===== config.mk =====
export PLATFORM = asap7
export DESIGN_NAME = pg_mmio2csr
export DESIGN_NICKNAME = d
export VERILOG_FILES = /design/src/rtl/pg_mmio2csr.sv
export SDC_FILE = /design/constraint.sdc
export NUM_CORES = 1
export LEC_CHECK = 0
export ABC_AREA = 1
export BUFFER_PORTS_ARGS = -buffer_cell BUFx2_ASAP7_75t_R
export CELL_PAD_IN_SITES_DETAIL_PLACEMENT = 0
export CELL_PAD_IN_SITES_GLOBAL_PLACEMENT = 1
export CORE_MARGIN = 1
export CORE_UTILIZATION = 24
export CORNER = BC
export CTS_CLUSTER_SIZE = 14
export DETAILED_ROUTE_END_ITERATION = 8
export GPL_TIMING_DRIVEN = 0
export PLACE_DENSITY = 0.56
export SLEW_MARGIN = 40
export SYNTH_ARGS = -nofsm -noshare
export SYNTH_HDL_FRONTEND = slang
export SYNTH_SLANG_ARGS = --single-unit

===== constraint.sdc =====
# times in ps, capacitances in fF
create_clock -name clk -period 323 [get_ports clk]
set_clock_uncertainty 10 [all_clocks]
set_input_delay 32.3 -clock clk [delete_from_list [all_inputs] [get_ports clk]]
set_output_delay 32.3 -clock clk [all_outputs]
set_load 5 [all_outputs]

===== src/rtl/pg_mmio2csr.sv =====
// rtl/pg_mmio2csr.sv - Port-gasket MMIO endpoint: single-beat AXI4 to one-cycle CSR strobes
//
// Ports:
//   clk, rst_n            clock, synchronous active-low reset
//   aw*/w*/b*             AXI4 write address, write data and write response channels
//   ar*/r*                AXI4 read address and read data channels
//   csr_wr, csr_rd        one-cycle CSR write/read strobes
//   csr_addr              CSR byte address, low three bits forced to zero
//   csr_wdata, csr_wstrb  CSR write data and byte strobes
//   csr_rdata_valid       CSR read data valid, only observed while waiting for read data
//   csr_rdata             CSR read data
module pg_mmio2csr #(
  parameter int ADDR_W     = 18,
  parameter int DATA_W     = 64,
  parameter int ID_W       = 10,
  parameter int RD_TIMEOUT = 256
) (
  input  logic                clk,
  input  logic                rst_n,
  input  logic [ID_W-1:0]     awid,
  input  logic [ADDR_W-1:0]   awaddr,
  input  logic [7:0]          awlen,
  input  logic [2:0]          awsize,
  input  logic [1:0]          awburst,
  input  logic [2:0]          awprot,
  input  logic                awvalid,
  output logic                awready,
  input  logic [DATA_W-1:0]   wdata,
  input  logic [DATA_W/8-1:0] wstrb,
  input  logic                wlast,
  input  logic                wvalid,
  output logic                wready,
  output logic [ID_W-1:0]     bid,
  output logic [1:0]          bresp,
  output logic                bvalid,
  input  logic                bready,
  input  logic [ID_W-1:0]     arid,
  input  logic [ADDR_W-1:0]   araddr,
  input  logic [7:0]          arlen,
  input  logic [2:0]          arsize,
  input  logic [1:0]          arburst,
  input  logic [2:0]          arprot,
  input  logic                arvalid,
  output logic                arready,
  output logic [ID_W-1:0]     rid,
  output logic [DATA_W-1:0]   rdata,
  output logic [1:0]          rresp,
  output logic                rlast,
  output logic                rvalid,
  input  logic                rready,
  output logic                csr_wr,
  output logic                csr_rd,
  output logic [ADDR_W-1:0]   csr_addr,
  output logic [DATA_W-1:0]   csr_wdata,
  output logic [DATA_W/8-1:0] csr_wstrb,
  input  logic                csr_rdata_valid,
  input  logic [DATA_W-1:0]   csr_rdata
);

  localparam int          STRB_W = DATA_W / 8;
  localparam int          TCNT_W = $clog2(RD_TIMEOUT + 1);
  localparam logic [1:0]  RESP_OKAY   = 2'b00;
  localparam logic [1:0]  RESP_SLVERR = 2'b10;

  typedef enum logic [2:0] {
    IDLE, WR_DATA, WR_CSR, WR_RESP, RD_CSR, RD_WAIT, RD_RESP
  } state_t;

  state_t              state_q, state_d;
  logic                err_q, err_d;
  logic [7:0]          len_q, len_d;
  logic [8:0]          beat_q, beat_d;
  logic [TCNT_W-1:0]   tcnt_q, tcnt_d;
  logic                last_wr_q, last_wr_d;
  logic [ID_W-1:0]     id_q, id_d;
  logic                awready_q, awready_d;
  logic                arready_q, arready_d;
  logic                wready_q, wready_d;
  logic                bvalid_q, bvalid_d;
  logic [1:0]          bresp_q, bresp_d;
  logic                rvalid_q, rvalid_d;
  logic [DATA_W-1:0]   rdata_q, rdata_d;
  logic [1:0]          rresp_q, rresp_d;
  logic                rlast_q, rlast_d;
  logic                csr_wr_q, csr_wr_d;
  logic                csr_rd_q, csr_rd_d;
  logic [ADDR_W-1:0]   csr_addr_q, csr_addr_d;
  logic [DATA_W-1:0]   csr_wdata_q, csr_wdata_d;
  logic [STRB_W-1:0]   csr_wstrb_q, csr_wstrb_d;
  logic                aw_err, ar_err, w_err;

  // burst/prot and the sub-word address bits carry no meaning for 64-bit CSRs
  logic unused_inputs;
  assign unused_inputs = ^{awburst, awprot, arburst, arprot, awaddr[2:0], araddr[2:0]};

  assign aw_err = (awlen != 8'd0) || (awsize != 3'd3);
  assign ar_err = (arlen != 8'd0) || (arsize != 3'd3);

  // Every output is the Q of a register; the next-state logic computes the
  // value each output takes in the following cycle together with the state.
  always_comb begin
    state_d     = state_q;
    err_d       = err_q;
    len_d       = len_q;
    beat_d      = beat_q;
    tcnt_d      = tcnt_q;
    last_wr_d   = last_wr_q;
    id_d        = id_q;
    awready_d   = 1'b0;
    arready_d   = 1'b0;
    wready_d    = 1'b0;
    bvalid_d    = bvalid_q;
    bresp_d     = bresp_q;
    rvalid_d    = rvalid_q;
    rdata_d     = rdata_q;
    rresp_d     = rresp_q;
    rlast_d     = rlast_q;
    csr_wr_d    = 1'b0;
    csr_rd_d    = 1'b0;
    csr_addr_d  = csr_addr_q;
    csr_wdata_d = csr_wdata_q;
    csr_wstrb_d = csr_wstrb_q;
    w_err       = err_q | ~wlast;

    unique case (state_q)
      IDLE: begin
        if (awready_q && awvalid) begin
          state_d   = WR_DATA;
          wready_d  = 1'b1;
          id_d      = awid;
          len_d     = awlen;
          beat_d    = 9'd0;
          err_d     = aw_err;
          last_wr_d = 1'b1;
          if (!aw_err) begin
            csr_addr_d = {awaddr[ADDR_W-1:3], 3'b000};
          end
        end else if (arready_q && arvalid) begin
          id_d      = arid;
          len_d     = arlen;
          beat_d    = 9'd0;
          err_d     = ar_err;
          last_wr_d = 1'b0;
          if (ar_err) begin
            // Drain path: answer arlen+1 zero beats without touching the CSR
            state_d  = RD_RESP;
            rvalid_d = 1'b1;
            rdata_d  = '0;
            rresp_d  = RESP_SLVERR;
            rlast_d  = (arlen == 8'd0);
          end else begin
            state_d    = RD_CSR;
            csr_rd_d   = 1'b1;
            csr_addr_d = {araddr[ADDR_W-1:3], 3'b000};
          end
        end else if (awready_q) begin
          awready_d = 1'b1;
        end else if (arready_q) begin
          arready_d = 1'b1;
        end else if (awvalid && (!arvalid || !last_wr_q)) begin
          // On a contest the channel that was not served last wins
          awready_d = 1'b1;
        end else if (arvalid) begin
          arready_d = 1'b1;
        end
      end

      WR_DATA: begin
        wready_d = 1'b1;
        if (wvalid && wready_q) begin
          beat_d = beat_q + 9'd1;
          if (!err_q) begin
            csr_wdata_d = wdata;
            csr_wstrb_d = wstrb;
            err_d       = w_err;
          end
          if (wlast || (beat_q == {1'b0, len_q})) begin
            wready_d = 1'b0;
            if (w_err && !(err_q == 1'b0 && wlast)) begin
              state_d  = WR_RESP;
              bvalid_d = 1'b1;
              bresp_d  = RESP_SLVERR;
            end else begin
              state_d  = WR_CSR;
              csr_wr_d = 1'b1;
            end
          end
        end
      end

      WR_CSR: begin
        state_d  = WR_RESP;
        bvalid_d = 1'b1;
        bresp_d  = RESP_OKAY;
      end

      WR_RESP: begin
        if (bready) begin
          state_d  = IDLE;
          bvalid_d = 1'b0;
          bresp_d  = RESP_OKAY;
        end
      end

      RD_CSR: begin
        state_d = RD_WAIT;
        tcnt_d  = '0;
      end

      RD_WAIT: begin
        if (csr_rdata_valid) begin
          state_d  = RD_RESP;
          rvalid_d = 1'b1;
          rdata_d  = csr_rdata;
          rresp_d  = RESP_OKAY;
          rlast_d  = 1'b1;
        end else if (tcnt_q == TCNT_W'(RD_TIMEOUT - 1)) begin
          // Counter has covered RD_TIMEOUT wait cycles without an answer
          state_d  = RD_RESP;
          rvalid_d = 1'b1;
          rdata_d  = '1;
          rresp_d  = RESP_SLVERR;
          rlast_d  = 1'b1;
        end else begin
          tcnt_d = tcnt_q + TCNT_W'(1);
        end
      end

      RD_RESP: begin
        if (rready) begin
          if (beat_q != {1'b0, len_q}) begin
            beat_d  = beat_q + 9'd1;
            rlast_d = ((beat_q + 9'd1) == {1'b0, len_q});
          end else begin
            state_d  = IDLE;
            rvalid_d = 1'b0;
            rdata_d  = '0;
            rresp_d  = RESP_OKAY;
            rlast_d  = 1'b0;
          end
        end
      end

      default: begin
        state_d = IDLE;
      end
    endcase
  end

  always_ff @(posedge clk) begin
    if (!rst_n) begin
      state_q     <= IDLE;
      err_q       <= 1'b0;
      len_q       <= '0;
      beat_q      <= '0;
      tcnt_q      <= '0;
      last_wr_q   <= 1'b0;
      id_q        <= '0;
      awready_q   <= 1'b0;
      arready_q   <= 1'b0;
      wready_q    <= 1'b0;
      bvalid_q    <= 1'b0;
      bresp_q     <= '0;
      rvalid_q    <= 1'b0;
      rdata_q     <= '0;
      rresp_q     <= '0;
      rlast_q     <= 1'b0;
      csr_wr_q    <= 1'b0;
      csr_rd_q    <= 1'b0;
      csr_addr_q  <= '0;
      csr_wdata_q <= '0;
      csr_wstrb_q <= '0;
    end else begin
      state_q     <= state_d;
      err_q       <= err_d;
      len_q       <= len_d;
      beat_q      <= beat_d;
      tcnt_q      <= tcnt_d;
      last_wr_q   <= last_wr_d;
      id_q        <= id_d;
      awready_q   <= awready_d;
      arready_q   <= arready_d;
      wready_q    <= wready_d;
      bvalid_q    <= bvalid_d;
      bresp_q     <= bresp_d;
      rvalid_q    <= rvalid_d;
      rdata_q     <= rdata_d;
      rresp_q     <= rresp_d;
      rlast_q     <= rlast_d;
      csr_wr_q    <= csr_wr_d;
      csr_rd_q    <= csr_rd_d;
      csr_addr_q  <= csr_addr_d;
      csr_wdata_q <= csr_wdata_d;
      csr_wstrb_q <= csr_wstrb_d;
    end
  end

  // The captured ID is the response tag for whichever channel is active
  assign awready   = awready_q;
  assign arready   = arready_q;
  assign wready    = wready_q;
  assign bid       = id_q;
  assign bresp     = bresp_q;
  assign bvalid    = bvalid_q;
  assign rid       = id_q;
  assign rdata     = rdata_q;
  assign rresp     = rresp_q;
  assign rlast     = rlast_q;
  assign rvalid    = rvalid_q;
  assign csr_wr    = csr_wr_q;
  assign csr_rd    = csr_rd_q;
  assign csr_addr  = csr_addr_q;
  assign csr_wdata = csr_wdata_q;
  assign csr_wstrb = csr_wstrb_q;

endmodule

== Word level (Yosys, flattened, before mapping) ==
Cells that the tools add are included.

* $add $sub $neg: 2
* Multipliers: 0
* Divide/modulo/power cells: 0
* $lt $le $gt $ge: 0
* Eq/ne operators: 28
* Shifts and indexed selects: 0
* Multiplexer cells: 88
* Bitwise logic cells: 6
* Reduce and logical (&&, ||, !) cells: 37

{| class="wikitable"
|+ Operators by type and width
! kind !! number
|-
| $mux W64 || 7
|-
| $pmux W64 S3 || 1
|-
| $mux W18 || 4
|-
| $mux W9 || 7
|-
| $mux W1 || 34
|-
| $mux W3 || 9
|-
| $pmux W9 S3 || 1
|-
| $ne A2 B2 Y1 const B || 13
|-
| $mux W2 || 12
|-
| $pmux W3 S7 || 1
|-
| $mux W10 || 2
|-
| $add A9 B1 Y9 const B || 2
|-
| $eq A9 B8 Y1 || 2
|-
| $pmux W9 S2 || 1
|-
| $mux W8 || 2
|-
| $reduce_bool A8 Y1 || 2
|-
| $reduce_and A7 Y1 || 2
|-
| $pmux W2 S3 || 2
|-
| $reduce_and A5 Y1 || 2
|-
| $eq A3 B3 Y1 const B || 3
|-
| $eq A9 B8 Y1 const B || 1
|-
| $ne A9 B8 Y1 || 1
|-
| $pmux W1 S3 || 3
|-
| $reduce_and A3 Y1 || 3
|-
| other kinds (20) || 44
|}

* Register bits: 207
* Latch bits: 0
* RAM bits: 0
* ROM bits: 0
* Output and inout bits: 186
* Word-level logic and storage cells: 182
* Memories kept: 0

== Depth between registers and ports, before layout ==
Gate-level depths: netlist of run 1.

* Depth after elaboration: 8
* Depth in mapped cells: 11
* Depth with buffers taken out: 10

== Least setup slack after synthesis of run 1 ==
OpenSTA, ideal clock, no wires.

* Kind: reg-to-reg
* Start point: register beat_q[2]
* End point: register rdata_q[14] (netlist: rdata[14])
* Setup time: 11.6 ps
* Arrival time: 204.0 ps
* Setup slack: 97.4 ps
* Stages on the path, launching flop included: 9
* Clock period less this slack: 225.6 ps
* Path through: DFFHQNx1 > XOR2x2 > NOR2x1 > NAND3x1 > OAI21x1 > BUFx6f > BUFx6f > NAND3x2 > AOI21x1

* Word-level cells in the longest chain between the ends: 3

{| class="wikitable"
|+ RTL lines
! element !! RTL line !! RTL
|-
| start, declared || 72 || <nowiki>logic [8:0] beat_q, beat_d;</nowiki>
|-
| start signal, assigned || 277 || <nowiki>beat_q <= beat_d;</nowiki>
|-
| $ne A9 B8 Y1 || 231 || <nowiki>if (beat_q != {1'b0, len_q}) begin</nowiki>
|-
| $ne A2 B2 Y1 (no source line) || - ||
|-
| $reduce_and A7 Y1 (no source line) || - ||
|-
| end signal, assigned || 287 || <nowiki>rdata_q <= rdata_d;</nowiki>
|-
| end, declared || 82 || <nowiki>logic [DATA_W-1:0] rdata_q, rdata_d;</nowiki>
|}

No other way between the ends.
A chain may end at the register's enable or synchronous reset.

== Final worst setup path of run 1 ==
* Start point: register state_q[1]
* End point: register csr_wdata_q[35] (netlist: csr_wdata[35])

* Word-level cells in the longest chain between the ends: 2

{| class="wikitable"
|+ RTL lines
! element !! RTL line !! RTL
|-
| start, declared || 69 || <nowiki>state_t state_q, state_d;</nowiki>
|-
| start signal, assigned || 274 || <nowiki>state_q <= state_d;</nowiki>
|-
| $eq A3 B1 Y1 || 125 || <nowiki>unique case (state_q)</nowiki>
|-
| $reduce_and A3 Y1 (no source line) || - ||
|-
| end signal, assigned || 293 || <nowiki>csr_wdata_q <= csr_wdata_d;</nowiki>
|-
| end, declared || 88 || <nowiki>logic [DATA_W-1:0] csr_wdata_q, csr_wdata_d;</nowiki>
|}

No other way between the ends.

==> results.json, run 1 <==
{
  "drtPass1Iterations": 4,
  "grt-ovfl-total": 0,
  "ys_seq_area_share_pct": 35.0,
  "routed_via_density": 6.07,
  "core_sq_um": 692,
  "async_flop_share_pct": 0,
  "grt_pass1_wl_um": 7490,
  "synth-xor-area-share_pct": 1.53,
  "path_cells": "BUFx2, AND2x2, NAND3x1, BUFx2, BUFx2, OA211x2, BUFx2",
  "cp-start-kind": "flop",
  "postRouteAntennaNets": 0,
  "fp.dieW_um": 28.5,
  "cp-end-kind": "flop",
  "cp_max_fo": 10,
  "relSlewSlack_pct": 79.4,
  "syn2layout_area_growth_pct": 42.4,
  "synth-main-ff-cell": "DFFHQNx1",
  "cp_common_cell": "BUFx2",
  "crit_type": "reg -> reg",
  "start_util_pct": 24.3,
  "gp_congestion": 0.548,
  "yosys-top-cells-area": "DFFHQNx1 (35%), NAND3x2 (8.7%), AOI21x1 (8.2%), NAND2x1 (6.5%), AO21x1 (6.3%)",
  "outcome": "finished, final reports clean",
  "clock_latency_ps": 67,
  "synth.most_common_cell": "INVx1",
  "max_freq_ghz": 3.82,
  "setup_viol": 0,
  "m4WireLength_um": 447,
  "clock-sinks": 202,
  "fin_crit_ps": 261,
  "max_cap_violations": 0,
  "crit_required_ps": 368,
  "ios": 419,
  "worstMarginPinSlew_ps": 65.8,
  "die_area_sq_um": 811,
  "initialDrtViolationCount": 190,
  "min_path_type": "in -> reg",
  "ir_drop_mv": 4.61,
  "cp.buffers_inverters": 4,
  "groute.usage.overall_pct": 7.27,
  "m2Wirelength_um": 2040,
  "via_count": 14300,
  "yosys_warnings": 1,
  "clock_path_buffers": 3,
  "synth_area_leader_cell": "DFFHQNx1",
  "crit_arrival_ps": 306,
  "drv_slew": 0,
  "netlist_instances": 1300,
  "yosysUniqueCellTypes": 35,
  "netlist_area_sq_um": 168,
  "fin_hold_ws_ps": 5.10,
  "place.detailed.hpwl_um": 3890,
  "cts_buffers": 18,
  "leakage_uw": 0.158,
  "grt_max_degree": 15,
  "crit_family": "buffers and inverters",
  "htreeDepth": 1,
  "drc": 0,
  "syn_area_per_cell_sq_um": 0.130,
  "io_buffers": 396,
  "synth-simple-area-share_pct": 23.8,
  "ys_ff_latch": 202,
  "row_count": 97,
  "synth_compound_area_share_pct": 27.4,
  "p_total_uw": 3230,
  "die_h_um": 28.5,
  "synth_fa_ha_area_share_pct": 0,
  "cts_root_buffer": "BUFx8",
  "routedWlPerCell_um": 2.13,
  "synth_top_area_share_pct": 35.0,
  "n_antenna_cell": 0,
  "hold_viol": 0,
  "rsz0062_at_grt": "false",
  "routed-wl-m3_um": 2220,
  "post-route-period-util_pct": 80.9,
  "ys_top_cells_by_count": "INVx1 (222), DFFHQNx1 (202), NAND2x1 (126), AO21x1 (121), AOI21x1 (118)",
  "clk_pin_slew_ps": 10,
  "final_nets": 2355,
  "synth_comb_area_leader": "compound AO/OA/AOI/OAI gates",
  "critPathMaxStageDelay_ps": 42,
  "grt_pass1_vias": 14200,
  "cts_tree": "done",
  "totalWireLength_um": 5040,
  "finalSetupTns_ps": 0,
  "p_per_area_nw_per_um2": 13500,
  "cpMaxStageDelayCell": "DFFHQNx1",
  "layout-drive-gt1-share_pct": 56.3
}
[path summary, 6_finish.rpt]
path | startpoint | end | slack (ps) | depth (start not counted)
worst max-delay path | state_q[1] | csr_wdata[35] | 62 | 7
worst max register to register | state_q[1] | csr_wdata[35] | 62 | 7
worst min register to register | tcnt_q[8] | tcnt_q[8] | 26 | 1
worst min-delay path | csr_rdata[50] | rdata[50] | 5 | 5
[worst reg2reg max path: cells and delay by family, from the launching register on]
| kind | cells | stage delay, ps |
|---|---|---|
| AO/OA/AOI/OAI | 1 | 26 |
| buffers and inverters | 4 | 108 |
| flip-flops | 1 | 42 |
| AND/OR/NAND/NOR | 2 | 66 |
[area by class of cell]
class,instances,area [sq um]
multi-input cells,757,88.9
clock inverters,1,0.321
fillers,3468,452
repair buffers,798,58.2
flip-flops and latches,202,58.9
inverters,227,10.0
plain buffers,113,10.5
well taps,243,7.09
tie cells,5,0.219
clock buffers,19,5.66
[power breakdown]
part           switching [uW]  internal (uW)  leakage, uW
registers                29.1           1040       0.0333
clock network             376            495      0.00577
logic                     764            529        0.119
[cells by family after synthesis]
logic type | after synthesis
flip-flops | 202
buffers and inverters | 340
AO/OA/AOI/OAI | 432
XOR/XNOR | 16
AND/OR/NAND/NOR | 309
other | 1
[per-layer routing]
| metal | track usage [%] | part of all wire [%] |
|---|---|---|
| M7 | 0 | 0 |
| M6 | 0 | 0 |
| M5 | 2.53 | 6.6 |
| M4 | 2.62 | 8.9 |
| M3 | 13.9 | 44 |
| M2 | 16.6 | 40 |
[flip-flops by register name, indices dropped and copies added (netlist names), 3 cells and up]
signal / flops
len_q: 8
rdata: 64
tcnt_q: 9
beat_q: 9
csr_addr: 15
csr_wdata: 64
bid: 10
state_q: 3
csr_wstrb: 8
[placed cells by master (no fill, tap or decap), types with 7 or more instances in the layout]
cell and instances:
OA21x2 75, XNOR2x2 7, OAI21x1 26, NOR2x1 32
AND2x2 21, BUFx12f 8, BUFx6f 8, INVx1 222
AOI211x1 7, AND3x1 29, NAND2x1 126, BUFx2 888
XOR2x2 8, DFFHQNx1 202, AO21x1 121, OA211x2 84
AOI21x1 118, OR2x2 7, NAND3x2 50, NAND3x1 27
BUFx16f 16
[stage by stage]
stage	utilization, %	area, sq um	setup slack [ps]	std cells
floorplan	-	169	97.4	1304
global placement	29.6	204	61.5	1943
detailed placement	29.6	204	61.7	1943
CTS	34.6	239	59.6	2357
global route	34.7	240	48.6	2365
finish	34.7	240	61.5	2365
[timing repair]
item,4_1_cts,5_1_grt
hold endpoints to repair,179,4
hold buffers,394,8
setup buffers,0,0
gates resized for setup,0,0
No activity file was read; power rests on OpenSTA's default activity.
==> run 2, diff against run 1 <==
==> constraint.sdc (replaced) <==
# times in ps, capacitances in fF
create_clock -name clk -period 246 [get_ports clk]
set_clock_uncertainty 10 [all_clocks]
set_input_delay 24.6 -clock clk [delete_from_list [all_inputs] [get_ports clk]]
set_output_delay 24.6 -clock clk [all_outputs]
set_load 5 [all_outputs]
==> run 2 against run 1 <==
Effect of this change: clock power is 31% higher; register-to-register slack lost 53 ps; fmax rose by 10%; hold slack worse by 3.0 ps; non-clock buffer count is 105 higher; final cell count rose by 4.5%; largest cell class unchanged.
==> results.json, run 2 (synthesis gave the netlist of run 1 again) <==
{
  "clock_path_buffers": 3,
  "cp-start-kind": "flop",
  "clock_latency_ps": 66,
  "grt_pass1_wl_um": 7500,
  "fillers": 3420,
  "ios": 419,
  "routedWlPerCell_um": 2.08,
  "cts_tree": "done",
  "drc": 0,
  "grt-ovfl-total": 0,
  "hold_viol": 0,
  "min_path_type": "in -> reg",
  "groute.usage.overall_pct": 7.27,
  "rsz0062_at_grt": "true",
  "max_cap_violations": 0,
  "cp-end-kind": "flop",
  "crit_type": "reg -> reg",
  "multiInputGateArea_sq_um": 89.2,
  "ir_drop_mv": 6.11,
  "relSlewSlack_pct": 79.6,
  "via_count": 14800,
  "gp_congestion": 0.548,
  "post-route-util_pct": 36.0,
  "post-route-period-util_pct": 96.4,
  "cts_root_buffer": "BUFx8",
  "postRouteAntennaNets": 0,
  "drv_slew": 0,
  "fp.dieW_um": 28.5,
  "p_per_area_nw_per_um2": 17500,
  "setup_viol": 0,
  "cp_max_fo": 10,
  "n_antenna_cell": 0,
  "outcome": "finished, final reports clean",
  "clock-sinks": 202,
  "routed_via_density": 5.98,
  "max_freq_ghz": 4.22,
  "io_buffers": 396,
  "grt_max_degree": 15,
  "syn2layout_area_growth_pct": 47.7,
  "cts_buffers": 18,
  "layout-drive-gt1-share_pct": 58.7,
  "fin_crit_ps": 237,
  "crit_arrival_ps": 282,
  "htreeDepth": 1,
  "worstMarginPinSlew_ps": 65.4,
  "p_total_uw": 4340,
  "seq_area_sq_um": 59.0,
  "die_h_um": 28.5,
  "leakage_uw": 0.165,
  "totalWireLength_um": 5140,
  "final_nets": 2461,
  "initialDrtViolationCount": 206,
  "grt_pass1_vias": 14200,
  "die_area_sq_um": 811,
  "drtPass1Iterations": 4,
  "final_common_cell": "BUFx2",
  "clk_pin_slew_ps": 12,
  "layout_common_cells": "BUFx2 (970), INVx1 (220), DFFHQNx1 (198), NAND2x1 (125), AO21x1 (121)",
  "start_util_pct": 24.3,
  "crit_required_ps": 291,
  "row_count": 97,
  "core_sq_um": 692,
  "place.detailed.hpwl_um": 3890
}
## run 2: cell count changes in the layout (fill, tap and decap cells not counted), sizes merged
cell and delta:
NOR2 +1, BUF +105
## run 2: final cells by class
class,count,area share [%]
Buffer,113,4.38
Clock buffer,19,2.27
Inverter,227,4.06
Tap cell,243,2.85
Timing Repair Buffer,903,26.6
Tie cell,5,0.0880
Clock inverter,1,0.129
Multi-Input combinational cell,758,35.9
Sequential cell,202,23.7
## run 2: final timing paths
kind | startpoint | depth (start not counted) | to | slack [ps]
worst max-delay path | awready | 9 | csr_addr[9] | 9
worst min register to register | tcnt_q[8] | 1 | tcnt_q[8] | 26
worst min-delay path | arlen[4] | 6 | len_q[4] | 2
worst max register to register | awready | 9 | csr_addr[9] | 9
## run 2: critical path, cell delays in order (launching register included)
cell and delay [ps]:
DFFHQNx1 44, INVx3 14, NAND2x2 15, BUFx3 20, NAND2x1 13, AND2x2 28, NAND2x1 19, BUFx2 32
OAI21x1 13, AOI21x1 11
## run 2: where the power goes
part / leakage [uW] / total (uW) / switching, uW / internal, uW
combinational: 0.126 / 1790 / 1030 / 763
sequential: 0.0335 / 1400 / 40.0 / 1360
clock: 0.00577 / 1140 / 494 / 650
total: 0.165 / 4340 / 1560 / 2770
## run 2: through the flow
stage	setup TNS [ps]	setup WS, ps	area [sq um]	hold WS (ps)	std cells
6_report	0	8.95	249	2.07	2471
5_1_grt	-5.00	-1.13	249	-0.342	2471
4_1_cts	0	1.23	240	-16.9	2361
3_5_place_dp	-1019	-15.3	204	24.8	1943
3_3_place_gp	-990	-15.5	204	24.0	1943
2_1_floorplan	0	20.4	169	19.4	1304
## run 2: per-layer routing
| metal | wire length [um] | vias to the layer above | global-route usage, % | part of all wire [%] |
|---|---|---|---|---|
| M7 | 0 | - | 0 | 0 |
| M6 | 0 | 0 | 0 | 0 |
| M5 | 307 | 0 | 2.50 | 6.0 |
| M4 | 435 | 264 | 2.62 | 8.5 |
| M3 | 2330 | 722 | 13.9 | 45 |
| M2 | 2070 | 7772 | 16.6 | 40 |
| M1 | - | 6014 | - | - |
## run 2: what timing repair did
action	in CTS	in global routing
endpoints found under the hold margin	182	73
setup buffers	3	9
setup endpoints to repair	139	91
hold buffers	395	98
pin swaps	2	6
gates cloned	0	3
gates resized for setup	3	24
==> run 3, diff against run 2 <==
--- a/config.mk
+++ b/config.mk
@@ -15,7 +15,7 @@
 export CTS_CLUSTER_SIZE = 14
 export DETAILED_ROUTE_END_ITERATION = 8
 export GPL_TIMING_DRIVEN = 0
-export PLACE_DENSITY = 0.56
+export PLACE_DENSITY = 0.58
 export SLEW_MARGIN = 40
 export SYNTH_ARGS = -nofsm -noshare
 export SYNTH_HDL_FRONTEND = slang
==> constraint.sdc (replaced) <==
# times in ps, capacitances in fF
create_clock -name clk -period 190 [get_ports clk]
set_clock_uncertainty 10 [all_clocks]
set_input_delay 19 -clock clk [delete_from_list [all_inputs] [get_ports clk]]
set_output_delay 19 -clock clk [all_outputs]
set_load 5 [all_outputs]
==> run 3 against run 2 <==
Effect of this change: final cell count increased by 9.4%; largest power group unchanged; via count is 8.8% higher; worst setup slack got worse by 53 ps; combinational power increased by 69%; critical path depth is the same; clock-buffer cell count up 1; the flow now finishes with violations (setup timing); clock power rose by 32%; power rose by 46%; critical path type unchanged; hold slack worse by 0.93 ps; first-iteration DRC count down 12%.
==> results.json, run 3 (synthesis gave the netlist of run 1 again) <==
{
  "outcome": "finished with violations",
  "violations": "setup timing",
  "initialDrtViolationCount": 182,
  "m4WireLength_um": 481,
  "ios": 419,
  "routedWlPerCell_um": 2.12,
  "drc": 0,
  "path_cells": "BUFx6f, BUFx12f, OR4x1, OAI21x1, NOR2x2, BUFx6f, BUFx6f, AO21x1, AOI21x1",
  "clkPwrFrac_pct": 23.6,
  "post-route-period-util_pct": 123,
  "leakage_uw": 0.204,
  "crit_arrival_ps": 276,
  "htreeDepth": 1,
  "switching_share_pct": 36.2,
  "cp.buffers_inverters": 4,
  "start_util_pct": 24.3,
  "critPathMaxStageDelay_ps": 37,
  "routed-wl-m3_um": 2730,
  "clock_latency_ps": 68,
  "internal_power_uw": 4040,
  "final_common_cell": "BUFx2",
  "cts_root_buffer": "BUFx8",
  "cp_common_cell": "BUFx6f",
  "cp_max_fo": 6,
  "io_buffers": 396,
  "cpMaxStageDelayCell": "DFFHQNx1",
  "p_seq_share_pct": 28.7,
  "combinationalPowerShare_pct": 47.6,
  "cts_tree": "done",
  "rsz0062_at_grt": "true",
  "fin_ws_ps": -43.8,
  "row_count": 97,
  "drv_slew": 0,
  "p_total_uw": 6330,
  "grt_max_degree": 16,
  "die_area_sq_um": 811,
  "grt-ovfl-total": 0,
  "groute.usage.overall_pct": 7.85,
  "seq_area_sq_um": 59.0,
  "max_freq_ghz": 4.28,
  "fin_hold_ws_ps": 1.14,
  "setup_viol": 196,
  "syn2layout_area_growth_pct": 65.9,
  "crit_type": "reg -> reg",
  "post_dp_cell_area_sq_um": 207,
  "m2Wirelength_um": 2210,
  "clk_pin_slew_ps": 11,
  "routed_via_density": 5.95,
  "postRouteAntennaNets": 0,
  "ir_drop_mv": 7.42,
  "p_sw_uw": 2290,
  "hold_viol": 0,
  "n_antenna_cell": 0,
  "max_cap_violations": 0,
  "gp_congestion": 0.541,
  "cts_buffers": 18,
  "cp-end-kind": "flop",
  "crit_family": "buffers and inverters",
  "min_path_type": "in -> reg",
  "crit_required_ps": 232,
  "final_area_sq_um": 279,
  "post-route-util_pct": 40.4,
  "worstMarginPinSlew_ps": 70.4,
  "layout-drive-gt1-share_pct": 64.8,
  "multiInputGateArea_sq_um": 93.5,
  "die_h_um": 28.5,
  "fin_crit_ps": 234,
  "fp.dieW_um": 28.5,
  "layout_common_cells": "BUFx2 (1,083), INVx1 (213), DFFHQNx1 (198), AO21x1 (121), AOI21x1 (118)",
  "via_count": 16100,
  "clock-sinks": 202,
  "place.detailed.hpwl_um": 3880,
  "relSlewSlack_pct": 78.0,
  "totalWireLength_um": 5740,
  "grt_pass1_wl_um": 8110,
  "p_per_area_nw_per_um2": 22700,
  "core_sq_um": 692,
  "fillers": 3193,
  "final_nets": 2692,
  "cp-start-kind": "flop",
  "clock_path_buffers": 3,
  "drtPass1Iterations": 4,
  "grt_pass1_vias": 15200
}
## run 3: cell count changes in the layout (fill, tap and decap cells not counted), sizes merged
cell / delta
BUF: +231
NAND3: +1
INV: +1
## run 3: per-layer routing
metal | vias to the layer above | part of all wire, % | global-route usage, %
M6 | 0 | 0 | 0
M4 | 286 | 8.4 | 2.63
M7 | - | 0 | 0
M1 | 6464 | - | -
M3 | 828 | 48 | 15.8
M5 | 2 | 5.5 | 2.23
M2 | 8499 | 39 | 17.6
## run 3: final timing paths
| check | start | end | slack, ps | depth (start not counted) |
|---|---|---|---|---|
| hold reg to reg | tcnt_q[8] | tcnt_q[8] | 25 | 1 |
| hold / removal | csr_rdata[34] | rdata[34] | 1 | 6 |
| setup / recovery | state_q[2] | rdata[23] | -44 | 9 |
| setup reg to reg | state_q[2] | rdata[23] | -44 | 9 |
## run 3: repair_timing
action                     4_1_cts  5_1_grt
hold endpoints to repair       185      124
pin swaps                       35       39
setup buffers                   69       25
gates resized for setup        203       50
hold buffers                   414      213
setup endpoints to repair      196      196
gates cloned                    28        3
## run 3: final cells by class
class,instances,share of cell area (%)
multi-input cells,759,33.5
clock buffers,20,1.96
flip-flops and latches,202,21.1
well taps,243,2.54
tie cells,5,0.0783
plain buffers,110,5.04
clock inverters,2,0.177
repair buffers,1136,31.9
inverters,227,3.71
## run 3: power groups by stage
stage | clock (uW) | combinational (uW) | sequential, uW
after floorplan | 0 | 1730 | 1860
after global routing | 1570 | 3130 | 1820
after global placement | 0 | 2110 | 1860
after CTS | 1520 | 2810 | 1820
after detailed placement | 0 | 2100 | 1860
final | 1500 | 3020 | 1820
## run 3: worst min-delay path, stage by stage
cell and delay (ps):
BUFx2 11, BUFx2 12, BUFx2 12, OA21x2 18
NAND3x2 11, AOI21x1 7
## run 3: metrics by stage
step	setup WS, ps	setup TNS, ps	std cells
2_1_floorplan	-27.4	-2195	1304
3_3_place_gp	-67.7	-7400	1943
3_5_place_dp	-67.7	-7429	1943
4_1_cts	-45.9	-5739	2474
5_1_grt	-53.2	-6858	2704
6_report	-43.8	-5419	2704
